--- src/rtl/reg_file_pkg.sv ---
// Shared sizes and types for the register file read side.
// Register 0 is hardwired to zero throughout.
package reg_file_pkg;
   localparam int NUM_REGS = 8;
   localparam int DATA_W   = 8;
   localparam int IDX_W    = $clog2(NUM_REGS);

   typedef logic [DATA_W-1:0]   word_t;
   typedef logic [IDX_W-1:0]    reg_idx_t;
   typedef word_t [NUM_REGS-1:0] reg_bank_t;
endpackage

--- src/rtl/operand_select.sv ---
// One source operand: zero register, write-back bypass, array read,
// plus the scoreboard hazard flag for that source.
module operand_select
   import reg_file_pkg::*;
(
   input  reg_idx_t            idx,
   input  reg_bank_t           reg_data,
   input  logic                wb_en,
   input  reg_idx_t            wb_addr,
   input  word_t               wb_data,
   input  logic [NUM_REGS-1:0] busy_mask,
   output word_t               data,
   output logic                blocked
);
   logic hit;

   always_comb begin
      hit = wb_en && (wb_addr == idx);
      data = reg_data[idx];
      if (idx == '0) begin
         data = '0;
      end else if (hit) begin
         data = wb_data;
      end
      // A write-back landing this cycle resolves the hazard.
      blocked = (idx != '0) && busy_mask[idx] && !hit;
   end
endmodule

--- src/rtl/register_read_port.sv ---
// Two-operand fetch with bypass, pending-write scoreboard and a
// single-entry valid/ready output slot.
module register_read_port
   import reg_file_pkg::*;
(
   input  logic                clk,
   input  logic                rst,
   input  reg_bank_t           reg_data,
   input  logic                req_valid,
   output logic                req_ready,
   input  reg_idx_t            req_rs1,
   input  reg_idx_t            req_rs2,
   input  logic                req_rd_valid,
   input  reg_idx_t            req_rd,
   input  logic                wb_en,
   input  reg_idx_t            wb_addr,
   input  word_t               wb_data,
   output logic                op_valid,
   input  logic                op_ready,
   output word_t               op_a,
   output word_t               op_b,
   output reg_idx_t            op_rd,
   output logic                op_rd_valid,
   output logic [NUM_REGS-1:0] busy_mask
);
   word_t               a_data;
   word_t               b_data;
   logic                a_blk;
   logic                b_blk;
   logic                accept;
   logic                op_valid_q;
   logic                op_valid_d;
   word_t               op_a_q;
   word_t               op_a_d;
   word_t               op_b_q;
   word_t               op_b_d;
   reg_idx_t            op_rd_q;
   reg_idx_t            op_rd_d;
   logic                op_rd_valid_q;
   logic                op_rd_valid_d;
   logic [NUM_REGS-1:0] busy_q;
   logic [NUM_REGS-1:0] busy_d;

   operand_select u_rs1 (
      .idx       (req_rs1),
      .reg_data  (reg_data),
      .wb_en     (wb_en),
      .wb_addr   (wb_addr),
      .wb_data   (wb_data),
      .busy_mask (busy_q),
      .data      (a_data),
      .blocked   (a_blk)
   );

   operand_select u_rs2 (
      .idx       (req_rs2),
      .reg_data  (reg_data),
      .wb_en     (wb_en),
      .wb_addr   (wb_addr),
      .wb_data   (wb_data),
      .busy_mask (busy_q),
      .data      (b_data),
      .blocked   (b_blk)
   );

   always_comb begin
      req_ready = rst && !a_blk && !b_blk && (!op_valid_q || op_ready);
      accept = req_valid && req_ready;
      op_valid_d = op_valid_q;
      op_a_d = op_a_q;
      op_b_d = op_b_q;
      op_rd_d = op_rd_q;
      op_rd_valid_d = op_rd_valid_q;
      if (accept) begin
         op_valid_d = 1'b1;
         op_a_d = a_data;
         op_b_d = b_data;
         op_rd_d = req_rd;
         op_rd_valid_d = req_rd_valid;
      end else if (op_valid_q && op_ready) begin
         op_valid_d = 1'b0;
      end
      busy_d = busy_q;
      if (wb_en && (wb_addr != '0)) begin
         busy_d[wb_addr] = 1'b0;
      end
      // Set after clear: the newly issued writer is younger.
      if (accept && req_rd_valid && (req_rd != '0)) begin
         busy_d[req_rd] = 1'b1;
      end
      busy_d[0] = 1'b0;
   end

   always_ff @(posedge clk) begin
      if (!rst) begin
         op_valid_q <= 1'b0;
         op_a_q <= '0;
         op_b_q <= '0;
         op_rd_q <= '0;
         op_rd_valid_q <= 1'b0;
         busy_q <= '0;
      end else begin
         op_valid_q <= op_valid_d;
         op_a_q <= op_a_d;
         op_b_q <= op_b_d;
         op_rd_q <= op_rd_d;
         op_rd_valid_q <= op_rd_valid_d;
         busy_q <= busy_d;
      end
   end

   assign op_valid = op_valid_q;
   assign op_a = op_a_q;
   assign op_b = op_b_q;
   assign op_rd = op_rd_q;
   assign op_rd_valid = op_rd_valid_q;
   assign busy_mask = busy_q;
endmodule

--- config.mk ---
export PLATFORM = ihp-sg13g2
export DESIGN_NAME = register_read_port
export DESIGN_NICKNAME = d
export VERILOG_FILES = /design/src/rtl/reg_file_pkg.sv /design/src/rtl/operand_select.sv /design/src/rtl/register_read_port.sv
export SDC_FILE = /design/constraint.sdc
export NUM_CORES = 1
export LEC_CHECK = 0
export BUFFER_PORTS_ARGS = -buffer_cell sg13g2_buf_1
export CORE_AREA = 20 20 124 127
export CTS_CLUSTER_SIZE = 5
export DETAILED_ROUTE_END_ITERATION = 16
export DIE_AREA = 0 0 144 147
export GPL_ROUTABILITY_DRIVEN = 0
export HOLD_SLACK_MARGIN = 0.05
export PLACE_DENSITY_LB_ADDON = 0.05
export SYNTH_ARGS = -nofsm -noshare
export SYNTH_HDL_FRONTEND = slang
export SYNTH_SLANG_ARGS = --single-unit
--- constraint.sdc ---
create_clock -name clk -period 1.78 [get_ports clk]
set_clock_uncertainty 0.1 [all_clocks]
set_input_delay 0.178 -clock clk [delete_from_list [all_inputs] [get_ports clk]]
set_output_delay 0.178 -clock clk [all_outputs]
set_load 0.03 [all_outputs]
--- ihp-sg13g2_excerpts/config.mk ---
# Excerpt of ihp-sg13g2/config.mk
# The design's config.mk overrides what is set with ?=.
export DONT_USE_CELLS += \
sg13g2_lgcp_1 \
sg13g2_sighold \
sg13g2_slgcp_1 \
sg13g2_dfrbp_2
export CORE_MARGIN ?= 17.5
export PLACE_DENSITY ?= 0.65
export MIN_ROUTING_LAYER    ?= Metal2
export MAX_ROUTING_LAYER    ?= Metal5
--- ihp-sg13g2_excerpts/tech.lef ---
# Excerpt of ihp-sg13g2/lef/sg13g2_tech.lef
LAYER Metal2
  TYPE ROUTING ;
  DIRECTION VERTICAL ;
  PITCH 0.48 ;
  WIDTH 0.20 ;
END Metal2
LAYER Metal3
  TYPE ROUTING ;
  DIRECTION HORIZONTAL ;
  PITCH 0.42 ;
  WIDTH 0.20 ;
END Metal3
LAYER Metal4
  TYPE ROUTING ;
  DIRECTION VERTICAL ;
  PITCH 0.48 ;
  WIDTH 0.20 ;
END Metal4
LAYER Metal5
  TYPE ROUTING ;
  DIRECTION HORIZONTAL ;
  PITCH 0.42 ;
  WIDTH 0.20 ;
END Metal5
# Excerpt of ihp-sg13g2/lef/sg13g2_stdcell.lef
SITE CoreSite
  CLASS CORE ;
  SIZE 0.48 BY 3.78 ;
END CoreSite
--- ihp-sg13g2_excerpts/setRC.tcl ---
# Excerpt of ihp-sg13g2/setRC.tcl
# Resistance in kohm and capacitance in pF, per um of wire. Final timing uses extracted values instead.
set_layer_rc -layer Metal2 -resistance 2.53519E-03 -capacitance 1.69121E-04
set_layer_rc -layer Metal3 -resistance 1.54329E-03 -capacitance 1.82832E-04
set_layer_rc -layer Metal4 -resistance 6.31424E-04 -capacitance 1.66454E-04
set_layer_rc -layer Metal5 -resistance 6.84051E-04 -capacitance 8.57431E-05
set_wire_rc -signal -resistance 2.07259E-03 -capacitance 1.73072E-04
set_wire_rc -clock -resistance 2.48603E-03 -capacitance 1.44812E-04
--- ihp-sg13g2_excerpts/cells.lib ---
/* Parts of the Liberty data used for synthesis and timing (excerpt, values as in the source).
   Cells: for some kinds of gate, the type with the most total area after synthesis (run 1). It also
   covers part of the worst setup path after synthesis (run 1). Delay tables are given for some arcs
   of that path, cut to the rows and columns near its slews and loads. Of an arc's conditions, only
   those that set its delay on the path are kept. Everything else is left out. */
/* ihp-sg13g2/lib/sg13g2_stdcell_typ_1p20V_25C.lib */
library (sg13g2_stdcell_typ_1p20V_25C) {
  delay_model : table_lookup;
  capacitive_load_unit (1,pf);
  leakage_power_unit : "1pW";
  time_unit : "1ns";
  voltage_unit : "1V";
  nom_temperature : 25;
  nom_voltage : 1.2;
  operating_conditions (sg13g2_stdcell_typ_1p20V_25C) {
    process : 1;
    temperature : 25;
    voltage : 1.2;
  }
  lu_table_template (TIMING_DELAY_7x7ds1) {
    variable_1 : input_net_transition;
    variable_2 : total_output_net_capacitance;
  }
  cell (sg13g2_a21oi_1) {
    area : 9.072;
    cell_leakage_power : 114.477;
    pin (Y) {
      direction : "output";
      function : "!((A1*A2)+B1)";
      max_capacitance : 0.3;
    }
    pin (A1) {
      direction : "input";
      capacitance : 0.00301392;
    }
    pin (A2) {
      direction : "input";
      capacitance : 0.00304949;
    }
    pin (B1) {
      direction : "input";
      capacitance : 0.00287829;
    }
  }
  cell (sg13g2_a221oi_1) {
    area : 14.5152;
    pin (Y) {
      direction : "output";
      function : "!((A1*A2)+(B1*B2)+C1)";
      max_capacitance : 0.3;
      timing () {
        related_pin : "A2";
        timing_sense : negative_unate;
        timing_type : combinational;
        when : "(A1 * B1 * !B2 * !C1)";
        cell_rise (TIMING_DELAY_7x7ds1) {
          index_1 ("0.0186, 0.0966");
          index_2 ("0.001, 0.0234");
          values ( \
            "0.118621, 0.318279", \
            "0.148888, 0.349803" \
          );
        }
      }
    }
    pin (A1) {
      direction : "input";
      capacitance : 0.00296655;
    }
    pin (A2) {
      direction : "input";
      capacitance : 0.00300247;
    }
    pin (B1) {
      direction : "input";
      capacitance : 0.00292453;
    }
    pin (B2) {
      direction : "input";
      capacitance : 0.00302059;
    }
    pin (C1) {
      direction : "input";
      capacitance : 0.0028559;
    }
  }
  cell (sg13g2_buf_2) {
    area : 9.072;
    pin (X) {
      direction : "output";
      function : "A";
      max_capacitance : 0.6;
      timing () {
        related_pin : "A";
        timing_sense : positive_unate;
        timing_type : combinational;
        cell_fall (TIMING_DELAY_7x7ds1) {
          index_1 ("0.0186, 0.0966, 0.174");
          index_2 ("0.0468, 0.078");
          values ( \
            "0.122568, 0.157706", \
            "0.160149, 0.195372", \
            "0.185907, 0.221283" \
          );
        }
      }
    }
    pin (A) {
      direction : "input";
      capacitance : 0.00261926;
    }
  }
  cell (sg13g2_dfrbpq_1) {
    area : 48.9888;
    cell_leakage_power : 510.516;
    pin (Q) {
      direction : "output";
      function : "IQ";
      max_capacitance : 0.3;
      timing () {
        related_pin : "CLK";
        timing_sense : non_unate;
        timing_type : rising_edge;
        cell_fall (TIMING_DELAY_7x7ds1) {
          index_1 ("0.0186, 0.0966");
          index_2 ("0.0234, 0.039");
          values ( \
            "0.209118, 0.243731", \
            "0.246853, 0.281603" \
          );
        }
      }
    }
    pin (CLK) {
      direction : "input";
      capacitance : 0.00276968;
    }
    pin (D) {
      direction : "input";
      capacitance : 0.00141962;
    }
    pin (RESET_B) {
      direction : "input";
      capacitance : 0.00508666;
    }
    ff (IQ,IQN) {
      clear : "RESET_B'";
      clocked_on : "CLK";
      next_state : "D";
    }
  }
  cell (sg13g2_mux2_1) {
    area : 18.144;
    pin (X) {
      direction : "output";
      function : "(!S*A0)+(S*A1)";
      max_capacitance : 0.3;
      timing () {
        related_pin : "A1";
        timing_sense : positive_unate;
        timing_type : combinational;
        cell_fall (TIMING_DELAY_7x7ds1) {
          index_1 ("0.0186, 0.0966, 0.174");
          index_2 ("0.001, 0.0234");
          values ( \
            "0.0969935, 0.171768", \
            "0.128675, 0.204437", \
            "0.152699, 0.230586" \
          );
        }
      }
      timing () {
        related_pin : "S";
        timing_sense : negative_unate;
        timing_type : combinational;
        when : "(A0 * !A1)";
        cell_rise (TIMING_DELAY_7x7ds1) {
          index_1 ("0.0186, 0.0966");
          index_2 ("0.001, 0.0234");
          values ( \
            "0.115562, 0.184804", \
            "0.148863, 0.218209" \
          );
        }
      }
    }
    pin (A0) {
      direction : "input";
      capacitance : 0.00278055;
    }
    pin (A1) {
      direction : "input";
      capacitance : 0.00288461;
    }
    pin (S) {
      direction : "input";
      capacitance : 0.00505031;
    }
  }
  cell (sg13g2_mux4_1) {
    area : 38.1024;
    cell_leakage_power : 464.975;
    pin (X) {
      direction : "output";
      function : "(A0*(!S0*!S1))+(A1*(S0*!S1))+(A2*(!S0*S1))+(A3*(S0*S1))";
      max_capacitance : 0.3;
    }
    pin (A0) {
      direction : "input";
      capacitance : 0.0027824;
    }
    pin (A1) {
      direction : "input";
      capacitance : 0.00275974;
    }
    pin (A2) {
      direction : "input";
      capacitance : 0.00278105;
    }
    pin (A3) {
      direction : "input";
      capacitance : 0.00284281;
    }
    pin (S0) {
      direction : "input";
      capacitance : 0.00824878;
    }
    pin (S1) {
      direction : "input";
      capacitance : 0.00501805;
    }
  }
  cell (sg13g2_nand4_1) {
    area : 10.8864;
    pin (Y) {
      direction : "output";
      function : "!(A*B*C*D)";
      max_capacitance : 0.3;
      timing () {
        related_pin : "D";
        timing_sense : negative_unate;
        timing_type : combinational;
        cell_fall (TIMING_DELAY_7x7ds1) {
          index_1 ("0.0186, 0.0966");
          index_2 ("0.001, 0.0234");
          values ( \
            "0.0829563, 0.26089", \
            "0.108794, 0.289985" \
          );
        }
      }
    }
    pin (A) {
      direction : "input";
      capacitance : 0.00287103;
    }
    pin (B) {
      direction : "input";
      capacitance : 0.00301034;
    }
    pin (C) {
      direction : "input";
      capacitance : 0.00302907;
    }
    pin (D) {
      direction : "input";
      capacitance : 0.00299934;
    }
  }
  cell (sg13g2_or3_1) {
    area : 12.7008;
    pin (X) {
      direction : "output";
      function : "(A+B+C)";
      max_capacitance : 0.3;
      timing () {
        related_pin : "B";
        timing_sense : positive_unate;
        timing_type : combinational;
        cell_rise (TIMING_DELAY_7x7ds1) {
          index_1 ("0.0966, 0.174");
          index_2 ("0.001, 0.0234, 0.039");
          values ( \
            "0.100845, 0.168181, 0.211721", \
            "0.126526, 0.195142, 0.23864" \
          );
        }
      }
    }
    pin (A) {
      direction : "input";
      capacitance : 0.00259423;
    }
    pin (B) {
      direction : "input";
      capacitance : 0.00252763;
    }
    pin (C) {
      direction : "input";
      capacitance : 0.00240308;
    }
  }
}
Cells and area after synthesis (run 1), for the excerpt's cell types.
Instances and area: dfrbpq_1 (count 28, area 1371.7 um^2); mux4_1 (count 32, area 1219.3 um^2); mux2_1 (count 24, area 435.5 um^2); a21oi_1 (count 31, area 281.2 um^2); buf_2 (count 9, area 81.6 um^2); nand4_1 (count 4, area 43.5 um^2); a221oi_1 (count 2, area 29.0 um^2); or3_1 (count 2, area 25.4 um^2); other types (20) (count 137, area 1261.0 um^2); total (count 269, area 4748.2 um^2).

Slew, load and delay along the worst setup path after synthesis (run 1). Ideal clock, no wire load.

Kind: reg-to-reg. Launch clock arrival: 0.0000 ns.

Arcs: dfrbpq_1 (timing arc CLK -> Q, transitions rise -> fall, slew at the input 0.0000 ns, load 0.0385 pF, arc delay 0.2336 ns); mux2_1 (timing arc A1 -> X, transitions fall -> fall, slew at the input 0.1237 ns, load 0.0030 pF, arc delay 0.1438 ns); a221oi_1 (timing arc A2 -> Y, transitions fall -> rise, slew at the input 0.0380 ns, load 0.0026 pF, arc delay 0.1401 ns); or3_1 (timing arc B -> X, transitions rise -> rise, slew at the input 0.1082 ns, load 0.0062 pF, arc delay 0.1204 ns); nand4_1 (timing arc D -> Y, transitions rise -> fall, slew at the input 0.0390 ns, load 0.0111 pF, arc delay 0.1705 ns); buf_2 (timing arc A -> X, transitions fall -> fall, slew at the input 0.1575 ns, load 0.0480 pF, arc delay 0.1818 ns); mux2_1 (timing arc S -> X, transitions fall -> rise, slew at the input 0.0857 ns, load 0.0014 pF, arc delay 0.1455 ns).

Arrival: 1.1358 ns. Required time: 1.5622 ns. Path slack: 0.4265 ns.

==> flow_metrics.tcl, run 1 <==
set metrics [dict create \
    finalSetupViolCount 0 \
    fp-row-count 27 \
    fp.dieW_um 144 \
    antenna_left 0 \
    p_leak_uw 0.3102 \
    fanout_violations 0 \
    max_freq_mhz 674.2 \
    synthTopCellsByCount "32 x mux4_1, 31 x a21oi_1, 28 x dfrbpq_1" \
    post_cts_resized 0 \
    critPathArrivalTime_ns 1.21 \
    clkTransAtPathRegs_ns 0.05 \
    area_growth_pct 24.72 \
    grt_pass1_wl_mm 18.09 \
    root_buffer "buf_4" \
    status "finished, final reports clean" \
    yosys_warnings 1 \
    synth_top_area_cell "dfrbpq_1" \
    io_buffers 118 \
    cts_sinks 28 \
    ir_drop_mv 6.436 \
    drive_above_1_share_pct 3.279 \
    routedWlPerCell_um 28.22 \
    instances_no_fill 427 \
    synth_cells 269 \
    critPathCaptureType "output pin" \
    io_pins 120 \
    worstSkewPairLatency_ns 0.20 \
    die_area_sq_um 21170 \
    synth_area_per_cell_sq_um 17.65 \
    hold_path.class "input pin to flip-flop" \
    finalHoldViolCount 0 \
    grt_pass1_vias 2697 \
    ff2ff_path_depth 6 \
    drt_wl_total_mm 12.05 \
    crit_start "busy_mask[3]$_SDFF_PN0_" \
    grt_use_total_pct 7.589 \
    ys_seq_elements 28 \
    rsz0062_at_grt "false" \
    yosysSeqAreaShare_pct 28.89 \
    antenna_found_initial 0 \
    netlist.area_leader.share_pct 28.89 \
    crit_fanout 4 \
    initialDrtViolationCount 97 \
    hpwl_mm 10.50 \
    power_uw 1519 \
    num_vias 2489 \
    synth_flop_cell "dfrbpq_1" \
    die_y_um 147 \
    min_period_ns 1.483 \
    post_cts.repair.setup_buffers 0 \
    fin_setup_tns_ns 0 \
    slew_violations 0 \
    tightestPinTransition_ns 0.3704 \
    cap_viol_max_count 0 \
    post-route-period-util_pct 83.32 \
    relSlewSlack_pct 85.23 \
    place_inst 422 \
    vias_per_cell 5.829 \
    r2r_slack_ns 0.32 \
    ys_top_cells_by_area "dfrbpq_1 29%, mux4_1 26%, mux2_1 9.2%" \
    insertedDiodeCount 0 \
    start_util_pct 44.87 \
    reg2reg_from "busy_mask[3]$_SDFF_PN0_" \
    nWellTaps 0 \
    numCtsBuffers 5 \
    core_sq_um 10580 \
    grt_overflow 0 \
    layout.nets 519 \
    ctsHtreeMaxLevel 2 \
    cp_data_required_time_ns 1.50 \
    grt_max_degree 9 \
    remaining_drc_errors 0 \
    syn-cell-area_sq_um 4748 \
    r2r_end "op_a[7]$_SDFFE_PN0P_" \
    cts_tree "done" \
    fin_hold_ws_ns 0.09686 \
    cp-endpoint "req_ready" \
    worst_setup_path_start_kind "flip-flop" \
    synth_cell_type_count 28 \
    yosysMostFrequentCell "mux4_1" \
    criticalPathCategory "flip-flop to output pin" \
    cts_max_path_buffers 2 \
    first_pass_iters 4 \
    p_per_area_nw_per_um2 256.5 \
    cts-hold-fix-buffers 0 \
]
==> routing by layer <==
layer / up-vias / routed length (um) / share of wire (%) / global-route usage (%)
Metal5: - / 0 / 0 / 0
Metal4: 0 / 74 / 0.61 / 0
Metal3: 17 / 5976 / 50 / 13.32
Metal2: 1118 / 5999 / 50 / 17.53
Metal1: 1354 / - / - / -
==> layout make-up <==
type	count	area (sq um)
inverter	5	27.22
tie	29	210.5
sequential	28	1372
fill	636	4659
multi-input combinational	211	3121
timing repair buffer	149	1119
clock buffer	5	72.58
==> per-stage QoR <==
| step | instance area [sq um] | setup slack [ns] | utilization [%] |
|---|---|---|---|
| 6_report | 5922 | 0.2968 | 55.97 |
| 5_1_grt | 5922 | 0.1837 | 55.97 |
| 4_1_cts | 5922 | 0.2740 | 55.97 |
| 3_5_place_dp | 5850 | 0.1207 | 55.28 |
| 3_3_place_gp | 5850 | 0.1382 | 55.28 |
| 2_1_floorplan | 4944 | 0.4265 | - |
==> worst max-delay path: stages (launching register included) <==
cell and delay [ns]:
dfrbpq_1 0.23, mux2_1 0.13, a221oi_1 0.16, or3_1 0.13, nand3_1 0.15, inv_1 0.05, buf_1 0.15
==> cells by family (layout without fill, tap and decap cells) <==
family	after synthesis	count (layout)	share of synthesized area, %
simple gates	91	91	17.62
compound gates	58	58	11.42
flops	28	28	28.89
buf+inv	28	159	5.082
mux	56	56	34.85
xor+xnor	6	6	1.834
other cells	2	29	0.3057
==> flip-flops by register name (all words and copies together), names as in the netlist <==
name,cells
op_rd,3
op_a,8
op_b,8
op_valid,1
busy_mask,7
op_rd_valid,1
==> worst min path at each step <==
| stage | start | end | slack [ns] | depth (start not counted) |
|---|---|---|---|---|
| final | op_ready | op_valid$_SDFFE_PN0P_ | 0.1 | 3 |
| after global routing | op_ready | op_valid$_SDFFE_PN0P_ | 0.1 | 3 |
| after floorplan | rst | op_valid$_SDFFE_PN0P_ | 0.18 | 2 |
| after CTS | op_ready | op_valid$_SDFFE_PN0P_ | 0.09 | 3 |
| after detailed placement | op_valid$_SDFFE_PN0P_ | op_valid$_SDFFE_PN0P_ | 0.21 | 2 |
| after global placement | op_valid$_SDFFE_PN0P_ | op_valid$_SDFFE_PN0P_ | 0.21 | 2 |
==> cells in the final DEF (no fill, tap or decap), types with 2 or more instances in the layout <==
cell type | netlist | final
nand3_1 | 15 | 15
dfrbpq_1 | 28 | 28
buf_2 | 9 | 5
nand2_1 | 8 | 8
nor2b_1 | 21 | 21
nor2_1 | 8 | 8
mux2_1 | 24 | 24
buf_4 | 2 | 9
nand2b_1 | 4 | 4
or3_1 | 2 | 2
o21ai_1 | 23 | 23
nand4_1 | 4 | 4
a221oi_1 | 2 | 2
tiehi | 1 | 28
mux4_1 | 32 | 32
buf_1 | 11 | 140
and4_1 | 3 | 3
xnor2_1 | 6 | 6
nor3_1 | 3 | 3
and2_1 | 21 | 21
a21oi_1 | 31 | 31
inv_1 | 5 | 5
==> power breakdown <==
part / internal (uW) / switching [uW]
Combinational: 203 / 196
Clock: 104 / 127
Sequential: 880 / 7.74
Total: 1190 / 331
Power figures use the tool's default switching activity.
==> run 2, diff against run 1 <==
==> constraint.sdc (replaced) <==
create_clock -name clk -period 1.2 [get_ports clk]
set_clock_uncertainty 0.1 [all_clocks]
set_input_delay 0.12 -clock clk [delete_from_list [all_inputs] [get_ports clk]]
set_output_delay 0.12 -clock clk [all_outputs]
set_load 0.03 [all_outputs]
==> run 2 against run 1 <==
Compared with the run above:
- critical path type is now flip-flop to flip-flop
- via count is 7.3% higher
- register-to-register slack worse by 0.50 ns
- critical path depth is 2 higher
- clock power is 65% higher
- the flow now finishes with violations (negative setup slack)
- sequential cell count stayed put
- worst hold slack worse by 0.040 ns
- sequential share of layout area is 2.5 points lower
- wire length is 4.5% higher
- largest power group unchanged
- utilization is 7.3 points higher
- global-route usage is 0.52 points higher
- cell count is 14% higher
- highest routed layer unchanged
==> flow_metrics.tcl, run 2 (same netlist as run 1, synthesis figures left out) <==
set metrics [dict create \
    status "finished, violations left" \
    violations "negative setup slack" \
    fp.dieW_um 144 \
    io_pins 120 \
    hpwl_mm 11.05 \
    wl_metal3_mm 5.975 \
    critPathCaptureType "flip-flop" \
    min_period_ns 1.379 \
    max_freq_mhz 725.1 \
    worstSkewPairLatency_ns 0.20 \
    layout.nets 574 \
    crit_fanout 6 \
    fin_setup_tns_ns -4.212 \
    drive_above_1_share_pct 8.247 \
    hold_end "busy_mask[6]$_SDFF_PN0_" \
    tightestPinTransition_ns 0.1612 \
    grt_use_total_pct 8.113 \
    min_path_cells 3 \
    dp_worst_setup_slack_ns -0.2291 \
    nWellTaps 0 \
    io_buffers 118 \
    initialDrtViolationCount 99 \
    num_vias 2671 \
    grt_pass1_vias 2991 \
    finalWorstSetupSlack_ns -0.1791 \
    drt_wl_total_mm 12.60 \
    cts_tree "done" \
    final_cell_mix "175 x buf_1, 32 x mux4_1, 30 x a21oi_1, 28 x tiehi, 24 x mux2_1" \
    p_per_area_nw_per_um2 357.7 \
    fp-row-count 27 \
    hold_path.class "input pin to flip-flop" \
    start_util_pct 44.87 \
    cp_data_required_time_ns 1.18 \
    fill_cells 572 \
    antenna_left 0 \
    routedWlPerCell_um 25.98 \
    r2r_end "op_rd[0]$_SDFFE_PN0P_" \
    layout_commonest_cell "buf_1" \
    cts_max_path_buffers 2 \
    fanout_violations 0 \
    relSlewSlack_pct 93.57 \
    core_sq_um 10580 \
    metal4WireLength_um 187 \
    grt_overflow 0 \
    ff2ff_path_depth 8 \
    first_pass_iters 4 \
    grt_pass1_wl_mm 19.35 \
    ir_drop_mv 5.326 \
    reg2reg_from "busy_mask[3]$_SDFF_PN0_" \
    cap_viol_max_count 0 \
    die_y_um 147 \
    criticalPathCategory "flip-flop to flip-flop" \
    grt_max_degree 9 \
    antenna_found_initial 0 \
    area_growth_pct 40.96 \
    rsz0062_at_grt "true" \
    finalSetupViolCount 29 \
    p_leak_uw 0.2811 \
    insertedDiodeCount 0 \
    root_buffer "buf_4" \
    vias_per_cell 5.507 \
    metal2Wirelength_mm 6.435 \
    ctsHtreeMaxLevel 2 \
    worst_setup_path_start_kind "flip-flop" \
    numCtsBuffers 5 \
    finalHoldViolCount 0 \
    cts_sinks 28 \
    critPathArrivalTime_ns 1.36 \
    die_area_sq_um 21170 \
    remaining_drc_errors 0 \
    clkTransAtPathRegs_ns 0.05 \
    slew_violations 0 \
    hold_path.startpoint "req_rd[2]" \
    post-route-period-util_pct 114.9 \
    r2r_slack_ns -0.18 \
]
## run 2: cell count changes in the layout (fill, tap and decap cells not counted)
cell           delta
inv_2             +1
dlygate4sd3_1     +4
buf_4             +3
buf_16            +2
dfrbpq_1          -5
a21oi_2           +1
dfrbpq_2          +5
buf_8            +12
a21oi_1           -1
buf_1            +35
buf_2             +2
inv_1             -1
## run 2: report_power, final
group | total, uW | internal [uW] | switching, uW
sequential | 1320 | 1310 | 10.8
combinational | 694 | 382 | 313
clock | 383 | 182 | 200
total | 2390 | 1870 | 524
## run 2: critical path, cell delays in order, from the launching register on
cell and delay [ns]:
dfrbpq_2 0.20, mux2_1 0.12, a221oi_1 0.15, or3_1 0.12
buf_2 0.08, nand4_1 0.12, buf_4 0.15, buf_8 0.10
mux2_1 0.13
## run 2: per-stage QoR
step / cell area, sq um / instances / power, uW / util [%] / hold slack, ns
2_1_floorplan: 4959 / 296 / 1737 / - / 0.1235
3_3_place_gp: 6407 / 469 / 1987 / 60.55 / 0.2141
3_5_place_dp: 6407 / 469 / 1998 / 60.55 / 0.2167
4_1_cts: 6635 / 484 / 2400 / 62.71 / 0.05129
5_1_grt: 6693 / 485 / 2503 / 63.25 / 0.06190
6_report: 6693 / 485 / 2394 / 63.25 / 0.05727
## run 2: how the worst max path moves through the flow
stage                                       start                     to  cells after the start
final                     busy_mask[3]$_SDFF_PN0_  op_rd[0]$_SDFFE_PN0P_                      8
after CTS                 busy_mask[3]$_SDFF_PN0_              req_ready                      7
after detailed placement               req_rs1[1]   op_a[2]$_SDFFE_PN0P_                      8
after floorplan           busy_mask[6]$_SDFF_PN0_   op_a[7]$_SDFFE_PN0P_                      6
after global routing      busy_mask[3]$_SDFF_PN0_   op_a[5]$_SDFFE_PN0P_                      8
after global placement                 req_rs1[1]   op_b[7]$_SDFFE_PN0P_                      9
## run 2: repair_timing
action | CTS | global route
hold buffers | 4 | 0
setup endpoints to repair | 27 | 29
setup buffers | 3 | 1
hold endpoints to repair | 5 | 0
gates cloned | 0 | 0
resized for setup | 7 | 6
pin swaps | 10 | 4
## run 2: routing by layer
metal / up-vias / share of wire [%] / GRT usage [%]
Metal5: - / 0 / 0
Metal3: 38 / 47 / 13.65
Metal2: 1157 / 51 / 19.55
Metal1: 1476 / - / -
Metal4: 0 / 1.5 / 0
## run 2: final cells by class
type                       instances  area (sq um)  share of cell area, %
sequential                        28          1381                  20.63
inverter                           5         29.03                 0.4337
timing repair buffer             204          1853                  27.68
clock buffer                       8         94.35                  1.410
multi-input combinational        211          3126                  46.71
tie                               29         210.5                  3.144
==> run 3, diff against run 2 <==
--- a/config.mk
+++ b/config.mk
@@ -6,10 +6,10 @@
 export NUM_CORES = 1
 export LEC_CHECK = 0
 export BUFFER_PORTS_ARGS = -buffer_cell sg13g2_buf_1
-export CORE_AREA = 20 20 124 127
+export CORE_AREA = 20 20 130 133
 export CTS_CLUSTER_SIZE = 5
 export DETAILED_ROUTE_END_ITERATION = 16
-export DIE_AREA = 0 0 144 147
+export DIE_AREA = 0 0 150 153
 export GPL_ROUTABILITY_DRIVEN = 0
 export HOLD_SLACK_MARGIN = 0.05
 export PLACE_DENSITY_LB_ADDON = 0.05
==> constraint.sdc (replaced) <==
create_clock -name clk -period 1.4 [get_ports clk]
set_clock_uncertainty 0.1 [all_clocks]
set_input_delay 0.14 -clock clk [delete_from_list [all_inputs] [get_ports clk]]
set_output_delay 0.14 -clock clk [all_outputs]
set_load 0.03 [all_outputs]
==> run 3 against run 2 <==
Compared with the run above:
- the run now ends clean
- sequential power shrank 14%
- count of clock-buffer cells in the layout shrank 3
- critical path depth shrank 1
- critical path type unchanged
==> flow_metrics.tcl, run 3 (same netlist as run 1, synthesis figures left out) <==
set metrics [dict create \
    p_per_area_nw_per_um2 315.7 \
    tightestPinTransition_ns 0.1697 \
    hpwl_mm 10.73 \
    cts_tree "done" \
    critPathArrivalTime_ns 1.31 \
    remaining_drc_errors 0 \
    fin_setup_tns_ns 0 \
    slew_violations 0 \
    cts_sinks 28 \
    r2r_slack_ns 0.08 \
    cts-hold-fix-buffers 0 \
    critPathCaptureType "flip-flop" \
    ff2ff_path_depth 7 \
    vias_per_cell 5.568 \
    placed_cell_area_sq_um 6125 \
    cp_data_required_time_ns 1.38 \
    io_buffers 118 \
    cap_viol_max_count 0 \
    area_growth_pct 31.18 \
    routedWlPerCell_um 27.34 \
    rsz0062_at_grt "true" \
    grt_max_degree 9 \
    regArea_sq_um 1379 \
    fin_util_pct 51.92 \
    r2r_end "op_a[6]$_SDFFE_PN0P_" \
    drive_above_1_share_pct 7.159 \
    core_sq_um 12000 \
    layout_commonest_cell "buf_1" \
    nWellTaps 0 \
    clkTransAtPathRegs_ns 0.05 \
    insertedDiodeCount 0 \
    layout.nets 539 \
    fp-row-count 29 \
    p_leak_uw 0.3845 \
    grt_use_total_pct 7.340 \
    post-route-period-util_pct 94.56 \
    final_cell_mix "146 x buf_1, 32 x mux4_1, 31 x a21oi_1, 28 x tiehi" \
    start_util_pct 39.58 \
    hold_path.class "input pin to flip-flop" \
    grt_pass1_vias 2906 \
    cp-endpoint "op_a[6]$_SDFFE_PN0P_" \
    first_pass_iters 4 \
    die_y_um 153 \
    fp.dieW_um 150 \
    antenna_left 0 \
    min_period_ns 1.324 \
    antenna_found_initial 0 \
    drt_wl_total_mm 12.22 \
    status "finished, final reports clean" \
    fill_cells 744 \
    finalHoldViolCount 0 \
    worstSkewPairLatency_ns 0.19 \
    grt_overflow 0 \
    fin_hold_ws_ns 0.06430 \
    grt_pass1_wl_mm 18.86 \
    finalSetupViolCount 0 \
    num_vias 2489 \
    cts_max_path_buffers 2 \
    min_path_cells 3 \
    numCtsBuffers 5 \
    io_pins 120 \
    die_area_sq_um 22950 \
    finalInstanceArea_sq_um 6229 \
    multi_input_area_sq_um 3121 \
    crit_fanout 8 \
    ctsHtreeMaxLevel 2 \
    ir_drop_mv 7.249 \
    reg2reg_from "busy_mask[5]$_SDFF_PN0_" \
    max_freq_mhz 755.4 \
    root_buffer "buf_4" \
    criticalPathCategory "flip-flop to flip-flop" \
    fanout_violations 0 \
    worst_setup_path_start_kind "flip-flop" \
    relSlewSlack_pct 93.23 \
    initialDrtViolationCount 120 \
    crit_start "busy_mask[5]$_SDFF_PN0_" \
]
run 3: changes by cell type in the layout (fill, tap and decap cells not counted), sizes merged:
| cell | change |
|---|---|
| buf | -34 |
| dlygate4sd3 | -4 |
run 3: worst max-delay path, cell delays in order, from the launching register on:
cell	delay (ns)
dfrbpq_1	0.24
nand2b_1	0.07
and4_1	0.09
or4_1	0.24
nand4_1	0.07
buf_4	0.11
buf_4	0.13
mux2_1	0.16
run 3: worst min path at each step:
stage | startpoint | end | slack, ns
floorplan | rst | op_valid$_SDFFE_PN0P_ | 0.14
global placement | busy_mask[4]$_SDFF_PN0_ | busy_mask[4]$_SDFF_PN0_ | 0.22
detailed placement | busy_mask[4]$_SDFF_PN0_ | busy_mask[4]$_SDFF_PN0_ | 0.22
CTS | req_rd_valid | busy_mask[6]$_SDFF_PN0_ | 0.06
global route | req_rd[1] | op_rd[1]$_SDFFE_PN0P_ | 0.06
finish | req_rd_valid | busy_mask[6]$_SDFF_PN0_ | 0.06
run 3: area by class of cell:
cell class	count	share of cell area, %
multi-input combinational	211	50.10
timing repair buffer	169	22.78
sequential	28	22.14
tie	29	3.379
clock buffer	5	1.165
inverter	5	0.4369
run 3: metrics by stage:
step                      total power, uW  worst slack, ns  std cells
final                                1967          0.07622        447
after global routing                 2057         -0.03407        447
after CTS                            1981          0.01749        447
after detailed placement             1683         -0.05781        441
after global placement               1678         -0.03762        441
after floorplan                      1487          0.04647        296
run 3: where the power goes:
part,switching (uW),internal [uW]
Combinational,254,288
Clock,163,132
Sequential,9.30,1120
Total,426,1540
run 3: layer usage:
metal / vias up / routed length, um / track usage [%]
Metal5: - / 0 / 0
Metal4: 0 / 115 / 0
Metal3: 15 / 5646 / 12.30
Metal2: 1085 / 6462 / 17.56
Metal1: 1389 / - / -
run 3: repair_timing:
item / 4_1_cts / 5_1_grt
gates resized for setup: 1 / 6
setup endpoints to repair: 1 / 24
pin swaps: 0 / 5
setup buffers: 1 / 0
